<file path="src/rtl/seq_arith_unit.sv">
// Sequential ADD/SUB/MUL/DIV unit; SEQ_ARITH_OVF_EN adds a registered overflow output.
// Latency: ADD/SUB and divide-by-zero 1 cycle, MUL/DIV WIDTH cycles after the accepting edge.
// No backpressure: enable is ignored while busy; results hold until the next completion.
module seq_arith_unit #(
  parameter int WIDTH = 16
) (
  input  logic             clk,
  input  logic             rst,
  input  logic [WIDTH-1:0] a,
  input  logic [WIDTH-1:0] b,
  input  logic [1:0]       func,
  input  logic             enable,
  output logic             busy,
  output logic             arith_flag,
  output logic [WIDTH-1:0] arith_out,
  output logic [WIDTH-1:0] arith_out_hi,
  output logic             carry_out,
  output logic             div_by_zero
`ifdef SEQ_ARITH_OVF_EN
  ,
  output logic             overflow
`endif
);

  localparam int CW = $clog2(WIDTH);
  localparam logic [1:0] F_ADD = 2'b00;
  localparam logic [1:0] F_SUB = 2'b01;
  localparam logic [1:0] F_DIV = 2'b11;

  typedef enum logic {IDLE, RUN} state_t;

  state_t          state;
  logic            op_div;
  logic [CW-1:0]   cnt;
  logic [WIDTH-1:0] opa_q;   // multiplicand for MUL, divisor for DIV
  logic [WIDTH-1:0] acc_hi;  // partial product high half / partial remainder
  logic [WIDTH-1:0] acc_lo;  // multiplier shifting out / dividend shifting into quotient

  logic [WIDTH:0]   add_full;
  logic [WIDTH:0]   sub_full;
  logic [WIDTH:0]   mul_sum;
  logic [WIDTH:0]   div_shift;
  logic             div_ge;
  logic [WIDTH-1:0] div_sub;
  logic [WIDTH-1:0] nxt_hi;
  logic [WIDTH-1:0] nxt_lo;

  assign add_full  = {1'b0, a} + {1'b0, b};
  assign sub_full  = {1'b0, a} - {1'b0, b};

  assign mul_sum   = {1'b0, acc_hi} + (acc_lo[0] ? {1'b0, opa_q} : '0);
  assign div_shift = {acc_hi, acc_lo[WIDTH-1]};
  assign div_ge    = div_shift >= {1'b0, opa_q};
  // True difference is below the divisor, so the low WIDTH bits are exact.
  assign div_sub   = div_shift[WIDTH-1:0] - opa_q;

`ifdef SEQ_ARITH_OVF_EN
  logic add_ovf;
  logic sub_ovf;
  assign add_ovf = (a[WIDTH-1] == b[WIDTH-1]) && (add_full[WIDTH-1] != a[WIDTH-1]);
  assign sub_ovf = (a[WIDTH-1] != b[WIDTH-1]) && (sub_full[WIDTH-1] != a[WIDTH-1]);
`endif

  always_comb begin
    nxt_hi = '0;
    nxt_lo = '0;
    if (op_div) begin
      nxt_hi = div_ge ? div_sub : div_shift[WIDTH-1:0];
      nxt_lo = {acc_lo[WIDTH-2:0], div_ge};
    end else begin
      nxt_hi = mul_sum[WIDTH:1];
      nxt_lo = {mul_sum[0], acc_lo[WIDTH-1:1]};
    end
  end

  always_ff @(posedge clk or negedge rst) begin
    if (!rst) begin
      state        <= IDLE;
      op_div       <= 1'b0;
      cnt          <= '0;
      opa_q        <= '0;
      acc_hi       <= '0;
      acc_lo       <= '0;
      busy         <= 1'b0;
      arith_flag   <= 1'b0;
      arith_out    <= '0;
      arith_out_hi <= '0;
      carry_out    <= 1'b0;
      div_by_zero  <= 1'b0;
`ifdef SEQ_ARITH_OVF_EN
      overflow     <= 1'b0;
`endif
    end else begin
      arith_flag <= 1'b0;
      case (state)
        IDLE: begin
          if (enable) begin
            case (func)
              F_ADD: begin
                arith_out    <= add_full[WIDTH-1:0];
                arith_out_hi <= '0;
                carry_out    <= add_full[WIDTH];
                div_by_zero  <= 1'b0;
                arith_flag   <= 1'b1;
`ifdef SEQ_ARITH_OVF_EN
                overflow     <= add_ovf;
`endif
              end
              F_SUB: begin
                arith_out    <= sub_full[WIDTH-1:0];
                arith_out_hi <= '0;
                carry_out    <= sub_full[WIDTH];
                div_by_zero  <= 1'b0;
                arith_flag   <= 1'b1;
`ifdef SEQ_ARITH_OVF_EN
                overflow     <= sub_ovf;
`endif
              end
              default: begin
                if (func == F_DIV && b == '0) begin
                  arith_out    <= '1;
                  arith_out_hi <= a;
                  carry_out    <= 1'b0;
                  div_by_zero  <= 1'b1;
                  arith_flag   <= 1'b1;
`ifdef SEQ_ARITH_OVF_EN
                  overflow     <= 1'b0;
`endif
                end else begin
                  op_div <= func[0];
                  opa_q  <= func[0] ? b : a;
                  acc_hi <= '0;
                  acc_lo <= func[0] ? a : b;
                  cnt    <= '0;
                  busy   <= 1'b1;
                  state  <= RUN;
                end
              end
            endcase
          end
        end
        RUN: begin
          acc_hi <= nxt_hi;
          acc_lo <= nxt_lo;
          cnt    <= cnt + 1'b1;
          // Results only reach the outputs on the final iteration.
          if (cnt == CW'(WIDTH - 1)) begin
            arith_out    <= nxt_lo;
            arith_out_hi <= nxt_hi;
            carry_out    <= 1'b0;
            div_by_zero  <= 1'b0;
            arith_flag   <= 1'b1;
`ifdef SEQ_ARITH_OVF_EN
            overflow     <= !op_div && (nxt_hi != '0);
`endif
            busy         <= 1'b0;
            state        <= IDLE;
          end
        end
        default: state <= IDLE;
      endcase
    end
  end

endmodule

</file>
<file path="config.mk">
export PLATFORM = ihp-sg13g2
export DESIGN_NAME = seq_arith_unit
export DESIGN_NICKNAME = d
export VERILOG_FILES = /design/src/rtl/seq_arith_unit.sv
export SDC_FILE = /design/constraint.sdc
export NUM_CORES = 1
export LEC_CHECK = 0
export BUFFER_PORTS_ARGS = -buffer_cell sg13g2_buf_4
export CELL_PAD_IN_SITES_DETAIL_PLACEMENT = 1
export CELL_PAD_IN_SITES_GLOBAL_PLACEMENT = 1
export CORE_UTILIZATION = 48
export CTS_CLUSTER_SIZE = 6
export DETAILED_ROUTE_END_ITERATION = 12
export GPL_ROUTABILITY_DRIVEN = 1
export PLACE_DENSITY_LB_ADDON = 0.1
export SYNTH_ARGS = -nofsm -noshare
export SYNTH_HDL_FRONTEND = slang
export SYNTH_SLANG_ARGS = --single-unit
</file>
<file path="constraint.sdc">
create_clock -name clk -period 2.3 [get_ports clk]
set_clock_uncertainty 0.15 [all_clocks]
set_input_delay 0.115 -clock clk [delete_from_list [all_inputs] [get_ports clk]]
set_output_delay 0.115 -clock clk [all_outputs]
set_load 0.02 [all_outputs]
</file>
==> impl_metrics.yaml, run 1 <==
outcome:
  status: "finished with violations"
  violations: "max-fanout violations"
drt:
  wl_metal3_um: 17700
  ant_nets: 0
  drc_errors: 0
  wl_metal4_um: 1180
  drt-initial-drc-count: 516
  num_vias: 9019
  wl_per_cell_um: 29.1
  vias_per_cell: 6.53
  first_pass_iters: 5
  wl_um: 40300
  wirelength_metal2_um: 21400
placed_design:
  dp_hpwl_um: 31900
  portBuffers: 72
  gp_congestion: 0.516
  place_ws_ps: 30.5
critical_path:
  cp_num_buf_inv: 3
  cp-start-kind: "register"
  critical_path_class: "reg -> reg"
  critPathSlowestCell: "dfrbpq_1"
  path_cells: "nor2b_2 > buf_1 > buf_1 > o21ai_1 > and4_2 > a221oi_1 > a221oi_1 > nand3b_1 > buf_4 > a21o_2 > nand4_1 > nand3_1 > nor4_2 > o21ai_1"
  cp.required_ps: 2330
  slowest_delay_ps: 260
  worstPathArrival_ps: 2260
  worstSetupEndpointType: "register"
  cp_max_fo: 7
  crit_family: "simple AND/OR/NAND/NOR gates"
die:
  rows: 47
  die_w_um: 215
  io_pins: 73
  initial_core_util: 0.488
  die_h_um: 215
  coreArea_sq_mm: 0.0320
  n_tap_cell: 0
  die_area_sq_mm: 0.0464
final_layout:
  antenna_cells: 0
  nets: 1415
  multi_input_area_sq_mm: 0.00965
  fin_util: 0.557
  n_fill_cell: 2346
  regArea_sq_mm: 0.00441
  drive_above_1_share: 0.101
  syn2layout_area_growth_pct: 14.1
sta:
  finalHoldWorstSlack_ps: 32.1
  layout_setup_ws_ps: 66.9
  finalCritPeriodShare: 0.971
  slew_headroom: 0.834
  finalCriticalPeriod_ps: 2230
  fmax_ghz: 0.448
  worstMarginPinSlew_ps: 417
  finalHoldViolations: 0
  setup_violations: 0
  maxSlewViolCount: 0
  fanout_violations: 1
synth:
  netlist_area_sq_mm: 0.0156
  syn_nets: 1257
  ys.flop_type: "dfrbpq_1"
  yosysWarnings: 1
  ys_ff_latch: 90
  synthMostInstantiatedCell: "o21ai_1"
  synth_cell_types: 41
  synth_cells: 1220
  ys_seq_area_frac: 0.282
  synth.top_cell.area_share: 0.282
  synth_top_cells_by_count: "o21ai_1, nand2_1, nor2_1"
  synth.area.top_cells: "dfrbpq_1, o21ai_1, a21oi_1"
  yosys.area.top_type: "dfrbpq_1"
  syn_area_per_cell_sq_um: 12.8
cts:
  cts_root_buf: "buf_8"
  cts_tree: "done"
  cts_buffers: 17
  clk_path_buf_depth: 2
  clock-sinks: 90
  clock_latency_ps: 310
  htree_levels: 4
  clk_pin_slew_ps: 30
grt:
  grt.total_usage: 0.117
  gr-total-overflow: 0
  grt_max_degree: 17
  grt_antenna_before_repair: 0
  first_global_vias: 9277
  grt_pass1_wl_um: 62600
hold_path:
  worstHoldPathType: "in -> reg"
job:
  cap_violations: 0
power_and_ir_drop:
  peakVddDrop_mv: 12.7
  power_leakage_nw: 844
  power.density_mw_per_mm2: 652
## cell families (layout without fill, tap and decap cells)
logic type | count (synthesis) | count (layout) | synth area share
simple gates | 508 | 508 | 0.287
flops | 90 | 90 | 0.282
compound gates | 335 | 335 | 0.215
buf+inv | 175 | 337 | 0.102
mux | 41 | 41 | 0.0478
xor+xnor | 71 | 71 | 0.0660
## state kept, by name (all words and copies together), names as in the netlist
| name | count |
|---|---|
| div_by_zero | 1 |
| arith_flag | 1 |
| acc_lo | 16 |
| arith_out_hi | 16 |
| state | 1 |
| op_div | 1 |
| busy | 1 |
| opa_q | 16 |
| carry_out | 1 |
| acc_hi | 16 |
| arith_out | 16 |
| cnt | 4 |
## worst min-delay path: cells and delay by family
kind,cells,cell delay (ps)
compound gates,2,120
buf+inv,1,80
simple gates,2,140
## power breakdown
group,switching [mW],internal [mW]
Sequential,0.515,3.23
Combinational,3.65,2.64
Clock,0.524,1.05
## path summary, 6_finish.rpt
check / cells past startpoint / end / from / slack [ps]
max: 14 / acc_hi[11] / opa_q[0] / 70
min: 5 / acc_lo[15] / b[15] / 30
min reg2reg: 2 / arith_out[0] / arith_out[0] / 140
max in group asynchronous: 5 / acc_hi[4] / rst / 1100
max reg2reg: 14 / acc_hi[11] / opa_q[0] / 70
min in group asynchronous: 2 / arith_out[15] / rst / 260
## placed cells by master, fill, tap and decap left out, types with 8 or more instances in the layout
cell type | synthesis | layout
xor2_1 | 17 | 17
nand2b_1 | 35 | 35
buf_16 | 1 | 16
buf_2 | 15 | 13
and3_1 | 11 | 10
nand2_1 | 123 | 123
buf_4 | 13 | 74
a21oi_1 | 106 | 106
nor4_1 | 10 | 8
xnor2_1 | 54 | 54
a21o_1 | 23 | 23
o21ai_1 | 146 | 146
dlygate4sd3_1 | 0 | 22
nor3_1 | 40 | 39
a221oi_1 | 30 | 30
mux2_1 | 40 | 40
nor2b_1 | 34 | 32
nand3_1 | 48 | 48
and2_1 | 38 | 38
nand4_1 | 12 | 12
buf_1 | 75 | 149
inv_1 | 50 | 56
dfrbpq_1 | 90 | 88
or2_1 | 12 | 12
a22oi_1 | 25 | 25
nor2_1 | 109 | 109
## metal layers
layer / up-vias / part of all wire / GRT usage
Metal3: 177 / 0.44 / 0.183
Metal2: 4264 / 0.53 / 0.294
Metal5: - / 0 / 0
Metal1: 4578 / - / -
Metal4: 0 / 0.029 / 0
## through the flow
stage	std cells	area, sq um	power (mW)	TNS (ps)
6_report	1382	17800	11.6	0
5_1_grt	1382	17800	12.4	-117
4_1_cts	1367	17600	11.4	0
3_5_place_dp	1322	16500	9.79	0
3_3_place_gp	1322	16500	9.66	0
2_1_floorplan	1220	15600	8.25	0
## timing repair
action / in CTS / in global routing
setup buffers: 0 / 15
setup endpoints to repair: 0 / 34
hold endpoints to repair: 24 / 0
resized for setup: 0 / 15
hold buffers: 22 / 0
## layout make-up
cell class              instances  area share
inverters                      55      0.0173
clock buffers                  17      0.0421
repair buffers                259       0.149
multi-input cells             955       0.542
flip-flops and latches         90       0.248
clock inverters                 6     0.00183
No activity file was read; power rests on OpenSTA's default activity.
==> run 2: changes to the inputs <==
--- a/config.mk
+++ b/config.mk
@@ -8,7 +8,7 @@
 export BUFFER_PORTS_ARGS = -buffer_cell sg13g2_buf_4
 export CELL_PAD_IN_SITES_DETAIL_PLACEMENT = 1
 export CELL_PAD_IN_SITES_GLOBAL_PLACEMENT = 1
-export CORE_UTILIZATION = 48
+export CORE_UTILIZATION = 27
 export CTS_CLUSTER_SIZE = 6
 export DETAILED_ROUTE_END_ITERATION = 12
 export GPL_ROUTABILITY_DRIVEN = 1
==> impl_metrics.yaml, run 2 (synthesized netlist as in run 1, its figures left out) <==
critical_path:
  cp.required_ps: 2340
  cp_max_fo: 4
  critical-path-top-cell-by-count: "buf_1"
  worstSetupEndpointType: "register"
  cp-start-kind: "register"
  slowest_delay_ps: 210
  critPathSlowestCell: "dfrbpq_2"
  reg2reg_setup_slack_ps: 70
  worstPathArrival_ps: 2270
  critical_path_class: "reg -> reg"
  path_cells: "buf_1 > buf_1 > nand2b_1 > nand4_1 > buf_2 > buf_1 > buf_1 > inv_1 > a221oi_1 > buf_2 > a221oi_1 > nand3b_1 > buf_1 > mux2_2 > nand4_1 > nor3_1 > or2_1"
grt:
  grt.total_usage: 0.0802
  gr-total-overflow: 0
  first_global_vias: 9698
  grt_pass1_wl_um: 69900
  grt_antenna_before_repair: 0
  grt_max_degree: 17
drt:
  num_vias: 9174
  drt-initial-drc-count: 426
  wl_per_cell_um: 32.2
  drc_errors: 0
  wl_um: 46800
  ant_nets: 0
  vias_per_cell: 6.32
  first_pass_iters: 4
hold_path:
  worstHoldPathType: "in -> reg"
die:
  initial_core_util: 0.273
  die_w_um: 275
  die_area_sq_mm: 0.0759
  die_h_um: 275
  io_pins: 73
  coreArea_sq_mm: 0.0572
  n_tap_cell: 0
  rows: 63
placed_design:
  place_ws_ps: -33.5
  dp_hpwl_um: 38200
  dpl_cell_area_sq_mm: 0.0169
  gp_congestion: 0.502
  dp.cells: 1370
  portBuffers: 72
final_layout:
  fin_area_sq_mm: 0.0185
  syn2layout_area_growth_pct: 18.4
  multi_input_area_sq_mm: 0.00969
  n_fill_cell: 4301
  drive_above_1_share: 0.119
  nets: 1484
  final_cell_mix: "buf_1, o21ai_1, nand2_1, nor2_1, a21oi_1"
  antenna_cells: 0
  fin_cells: 1451
  regArea_sq_mm: 0.00442
  mostFrequentLayoutCell: "buf_1"
  fin_util: 0.323
cts:
  clock-sinks: 90
  cts_tree: "done"
  clk_path_buf_depth: 2
  clk_pin_slew_ps: 30
  clock_latency_ps: 310
  cts_buffers: 17
  htree_levels: 4
  cts_root_buf: "buf_8"
sta:
  grt_setup_unrepaired: "true"
  worstMarginPinSlew_ps: 499
  layout_setup_ws_ps: 74.8
  fmax_ghz: 0.449
  maxSlewViolCount: 0
  fin_setup_tns_ps: 0
  setup_violations: 0
  finalHoldViolations: 0
  slew_headroom: 0.801
  finalCriticalPeriod_ps: 2230
  finalCritPeriodShare: 0.967
  fanout_violations: 1
outcome:
  violations: "max-fanout violations"
  status: "finished with violations"
power_and_ir_drop:
  power.density_mw_per_mm2: 657
  power_leakage_nw: 2390
  peakVddDrop_mv: 35.7
job:
  cap_violations: 0
run 2: layer usage:
| metal | up-vias | track usage | part of all wire | wire (um) |
|---|---|---|---|---|
| Metal5 | - | 0 | 0 | 0 |
| Metal4 | 0 | 0.000452 | 0.022 | 1030 |
| Metal3 | 145 | 0.127 | 0.44 | 20500 |
| Metal2 | 4293 | 0.201 | 0.54 | 25200 |
| Metal1 | 4736 | - | - | - |
run 2: area by class of cell:
| cell class | count | area share |
|---|---|---|
| Sequential cell | 90 | 0.239 |
| Timing Repair Buffer | 328 | 0.178 |
| Clock inverter | 6 | 0.00177 |
| Multi-Input combinational cell | 955 | 0.524 |
| Inverter | 55 | 0.0168 |
| Clock buffer | 17 | 0.0406 |
run 2: report_power, final:
part	internal (mW)	switching [mW]	total, mW
Clock	1.05	0.548	1.60
Sequential	3.23	0.472	3.71
Combinational	2.93	3.91	6.84
run 2: timing repair:
item / CTS / global route
resized for setup: 3 / 31
pin swaps: 5 / 36
hold buffers: 19 / 0
endpoints found under the setup margin: 5 / 36
gates cloned: 0 / 0
setup buffers: 3 / 36
hold endpoints to repair: 23 / 0
run 2: final timing paths:
check	endpoint	start	cells after the start
setup / recovery	acc_hi[10]	acc_hi[4]	17
hold / removal	acc_lo[14]	b[14]	5
setup reg to reg	acc_hi[10]	acc_hi[4]	17
hold reg to reg	arith_out[0]	arith_out[0]	2
max in group asynchronous	arith_out_hi[10]	rst	5
min in group asynchronous	acc_hi[8]	rst	2
run 2: critical path, delay by kind of cell, from the launching register on:
| kind | cells | cell delay, ps |
|---|---|---|
| AOI/OAI and AO/OA | 2 | 230 |
| buffers and inverters | 8 | 690 |
| DFF | 1 | 210 |
| muxes | 1 | 150 |
| and+or+nand+nor | 6 | 690 |
run 2: per-stage QoR:
step	hold slack, ps	power (mW)
finish	12.2	12.1
global route	7.58	13.1
CTS	7.02	12.0
detailed placement	145	10.3
global placement	137	10.3
floorplan	62.0	8.25
==> run 3: changes to the inputs <==
--- a/config.mk
+++ b/config.mk
@@ -9,10 +9,11 @@
 export CELL_PAD_IN_SITES_DETAIL_PLACEMENT = 1
 export CELL_PAD_IN_SITES_GLOBAL_PLACEMENT = 1
 export CORE_UTILIZATION = 27
-export CTS_CLUSTER_SIZE = 6
+export CTS_CLUSTER_SIZE = 5
 export DETAILED_ROUTE_END_ITERATION = 12
 export GPL_ROUTABILITY_DRIVEN = 1
 export PLACE_DENSITY_LB_ADDON = 0.1
 export SYNTH_ARGS = -nofsm -noshare
 export SYNTH_HDL_FRONTEND = slang
 export SYNTH_SLANG_ARGS = --single-unit
+export TNS_END_PERCENT = 50
==> constraint.sdc (replaced) <==
create_clock -name clk -period 2.3 [get_ports clk]
set_clock_uncertainty 0.15 [all_clocks]
set_input_delay 0.46 -clock clk [delete_from_list [all_inputs] [get_ports clk]]
set_output_delay 0.46 -clock clk [all_outputs]
set_load 0.02 [all_outputs]
==> impl_metrics.yaml, run 3 (synthesized netlist as in run 1, its figures left out) <==
outcome:
  status: "finished with violations"
  violations: "max-fanout violations"
grt:
  grt.total_usage: 0.0805
  grt_max_degree: 17
  gr-total-overflow: 0
  grt_pass1_wl_um: 70400
  first_global_vias: 9900
  grt_antenna_before_repair: 0
power_and_ir_drop:
  p_sw_mw: 4.99
  power.density_mw_per_mm2: 666
  peakVddDrop_mv: 15.1
  netSwitchingFraction: 0.400
  p_comb_frac: 0.574
  power.internal_mw: 7.48
  p_total_mw: 12.5
  seqPwrFrac: 0.298
  p_clk_frac: 0.128
  power_leakage_nw: 2370
final_layout:
  drive_above_1_share: 0.129
  final_cell_mix: "buf_1, o21ai_1, nand2_1, nor2_1, a21oi_1"
  n_fill_cell: 4313
  fin_area_sq_mm: 0.0187
  mostFrequentLayoutCell: "buf_1"
  nets: 1516
  antenna_cells: 0
  syn2layout_area_growth_pct: 20.0
  fin_cells: 1483
die:
  io_pins: 73
  die_h_um: 275
  rows: 63
  die_w_um: 275
  die_area_sq_mm: 0.0759
  initial_core_util: 0.273
  coreArea_sq_mm: 0.0572
  n_tap_cell: 0
cts:
  cts_buffers: 17
  clock-sinks: 90
  clk_pin_slew_ps: 30
  clk_path_buf_depth: 2
  htree_levels: 4
  cts_tree: "done"
  cts_root_buf: "buf_8"
  clock_latency_ps: 310
sta:
  maxSlewViolCount: 0
  fin_setup_tns_ps: 0
  finalCriticalPeriod_ps: 2200
  grt_setup_unrepaired: "true"
  worstMarginPinSlew_ps: 470
  slew_headroom: 0.812
  setup_violations: 0
  fmax_ghz: 0.455
  fanout_violations: 1
  finalCritPeriodShare: 0.955
  finalHoldViolations: 0
  finalHoldWorstSlack_ps: 151
critical_path:
  critPathSlowestCell: "a221oi_1"
  slowest_delay_ps: 240
  path_cells: "buf_8 > o21ai_1 > a221oi_1 > or2_1 > a22oi_1 > buf_1 > a221oi_1 > buf_2 > o21ai_1 > a21oi_2 > or3_1 > and4_2 > or4_1 > nand4_1"
  crit_family: "compound AO/OA/AOI/OAI gates"
  worstPathArrival_ps: 2220
  cp_max_fo: 4
  cp-start-kind: "register"
  worstSetupEndpointType: "register"
  cp_num_buf_inv: 3
  cp.required_ps: 2330
  critical_path_class: "reg -> reg"
drt:
  vias_per_cell: 6.22
  num_vias: 9217
  wl_um: 46700
  first_pass_iters: 4
  drt-initial-drc-count: 346
  drc_errors: 0
  wl_per_cell_um: 31.5
  ant_nets: 0
placed_design:
  dp_hpwl_um: 38600
  dp.cells: 1436
  dpl_cell_area_sq_mm: 0.0176
  gp_congestion: 0.499
  portBuffers: 72
job:
  cap_violations: 0
hold_path:
  worstHoldPathType: "reg -> reg"
## run 3: changes by cell type in the layout (fill, tap and decap cells not counted), sizes merged
cell	previous run	this run
buf	326	377
dlygate4sd3	19	0
## run 3: per-layer routing
layer | wire length [um] | part of all wire | vias up | GRT usage
Metal5 | 0 | 0 | - | 0
Metal4 | 494 | 0.011 | 0 | 0.000508
Metal3 | 20800 | 0.45 | 60 | 0.129
Metal1 | - | - | 4801 | -
Metal2 | 25400 | 0.54 | 4356 | 0.199
## run 3: final cells by class
class                           count  area [sq um]  share of cell area
Inverter                           55           308              0.0165
Clock inverter                      6          32.7             0.00174
Clock buffer                       17           749              0.0400
Timing Repair Buffer              360          3530               0.188
Sequential cell                    90          4420               0.236
Multi-Input combinational cell    955          9690               0.517
## run 3: what timing repair did
item                                    CTS  global route
endpoints found under the setup margin    1            33
pin swaps                                 4            43
hold buffers                              0             0
setup buffers                             1            23
gates resized for setup                   0            38
## run 3: tightest hold or removal path, stage by stage, from the launching register on
cell	delay, ps
dfrbpq_1	190
nand2_1	40
o21ai_1	40
## run 3: worst paths after layout
kind                       slack (ps)                to           from  cells after the start
max reg2reg                       100  arith_out_hi[14]       opa_q[4]                     14
max in group asynchronous        1200         opa_q[14]            rst                      4
max                               100  arith_out_hi[14]       opa_q[4]                     14
min in group asynchronous         360         acc_lo[0]            rst                      2
min                               150     arith_out[12]  arith_out[12]                      2
min reg2reg                       150     arith_out[12]  arith_out[12]                      2
## run 3: power by group through the flow
stage | logic, mW | clock network (mW) | registers (mW)
6_report | 7.16 | 1.60 | 3.71
5_1_grt | 7.97 | 1.69 | 3.80
4_1_cts | 6.90 | 1.62 | 3.71
3_5_place_dp | 6.85 | 0 | 3.72
3_3_place_gp | 6.80 | 0 | 3.73
2_1_floorplan | 4.63 | 0 | 3.62
## run 3: metrics by stage
| step | utilization | setup slack (ps) |
|---|---|---|
| finish | 0.328 | 104 |
| global route | 0.328 | -84.5 |
| CTS | 0.321 | 5.35 |
| detailed placement | 0.307 | -62.4 |
| global placement | 0.307 | -57.3 |
| floorplan | - | 133 |
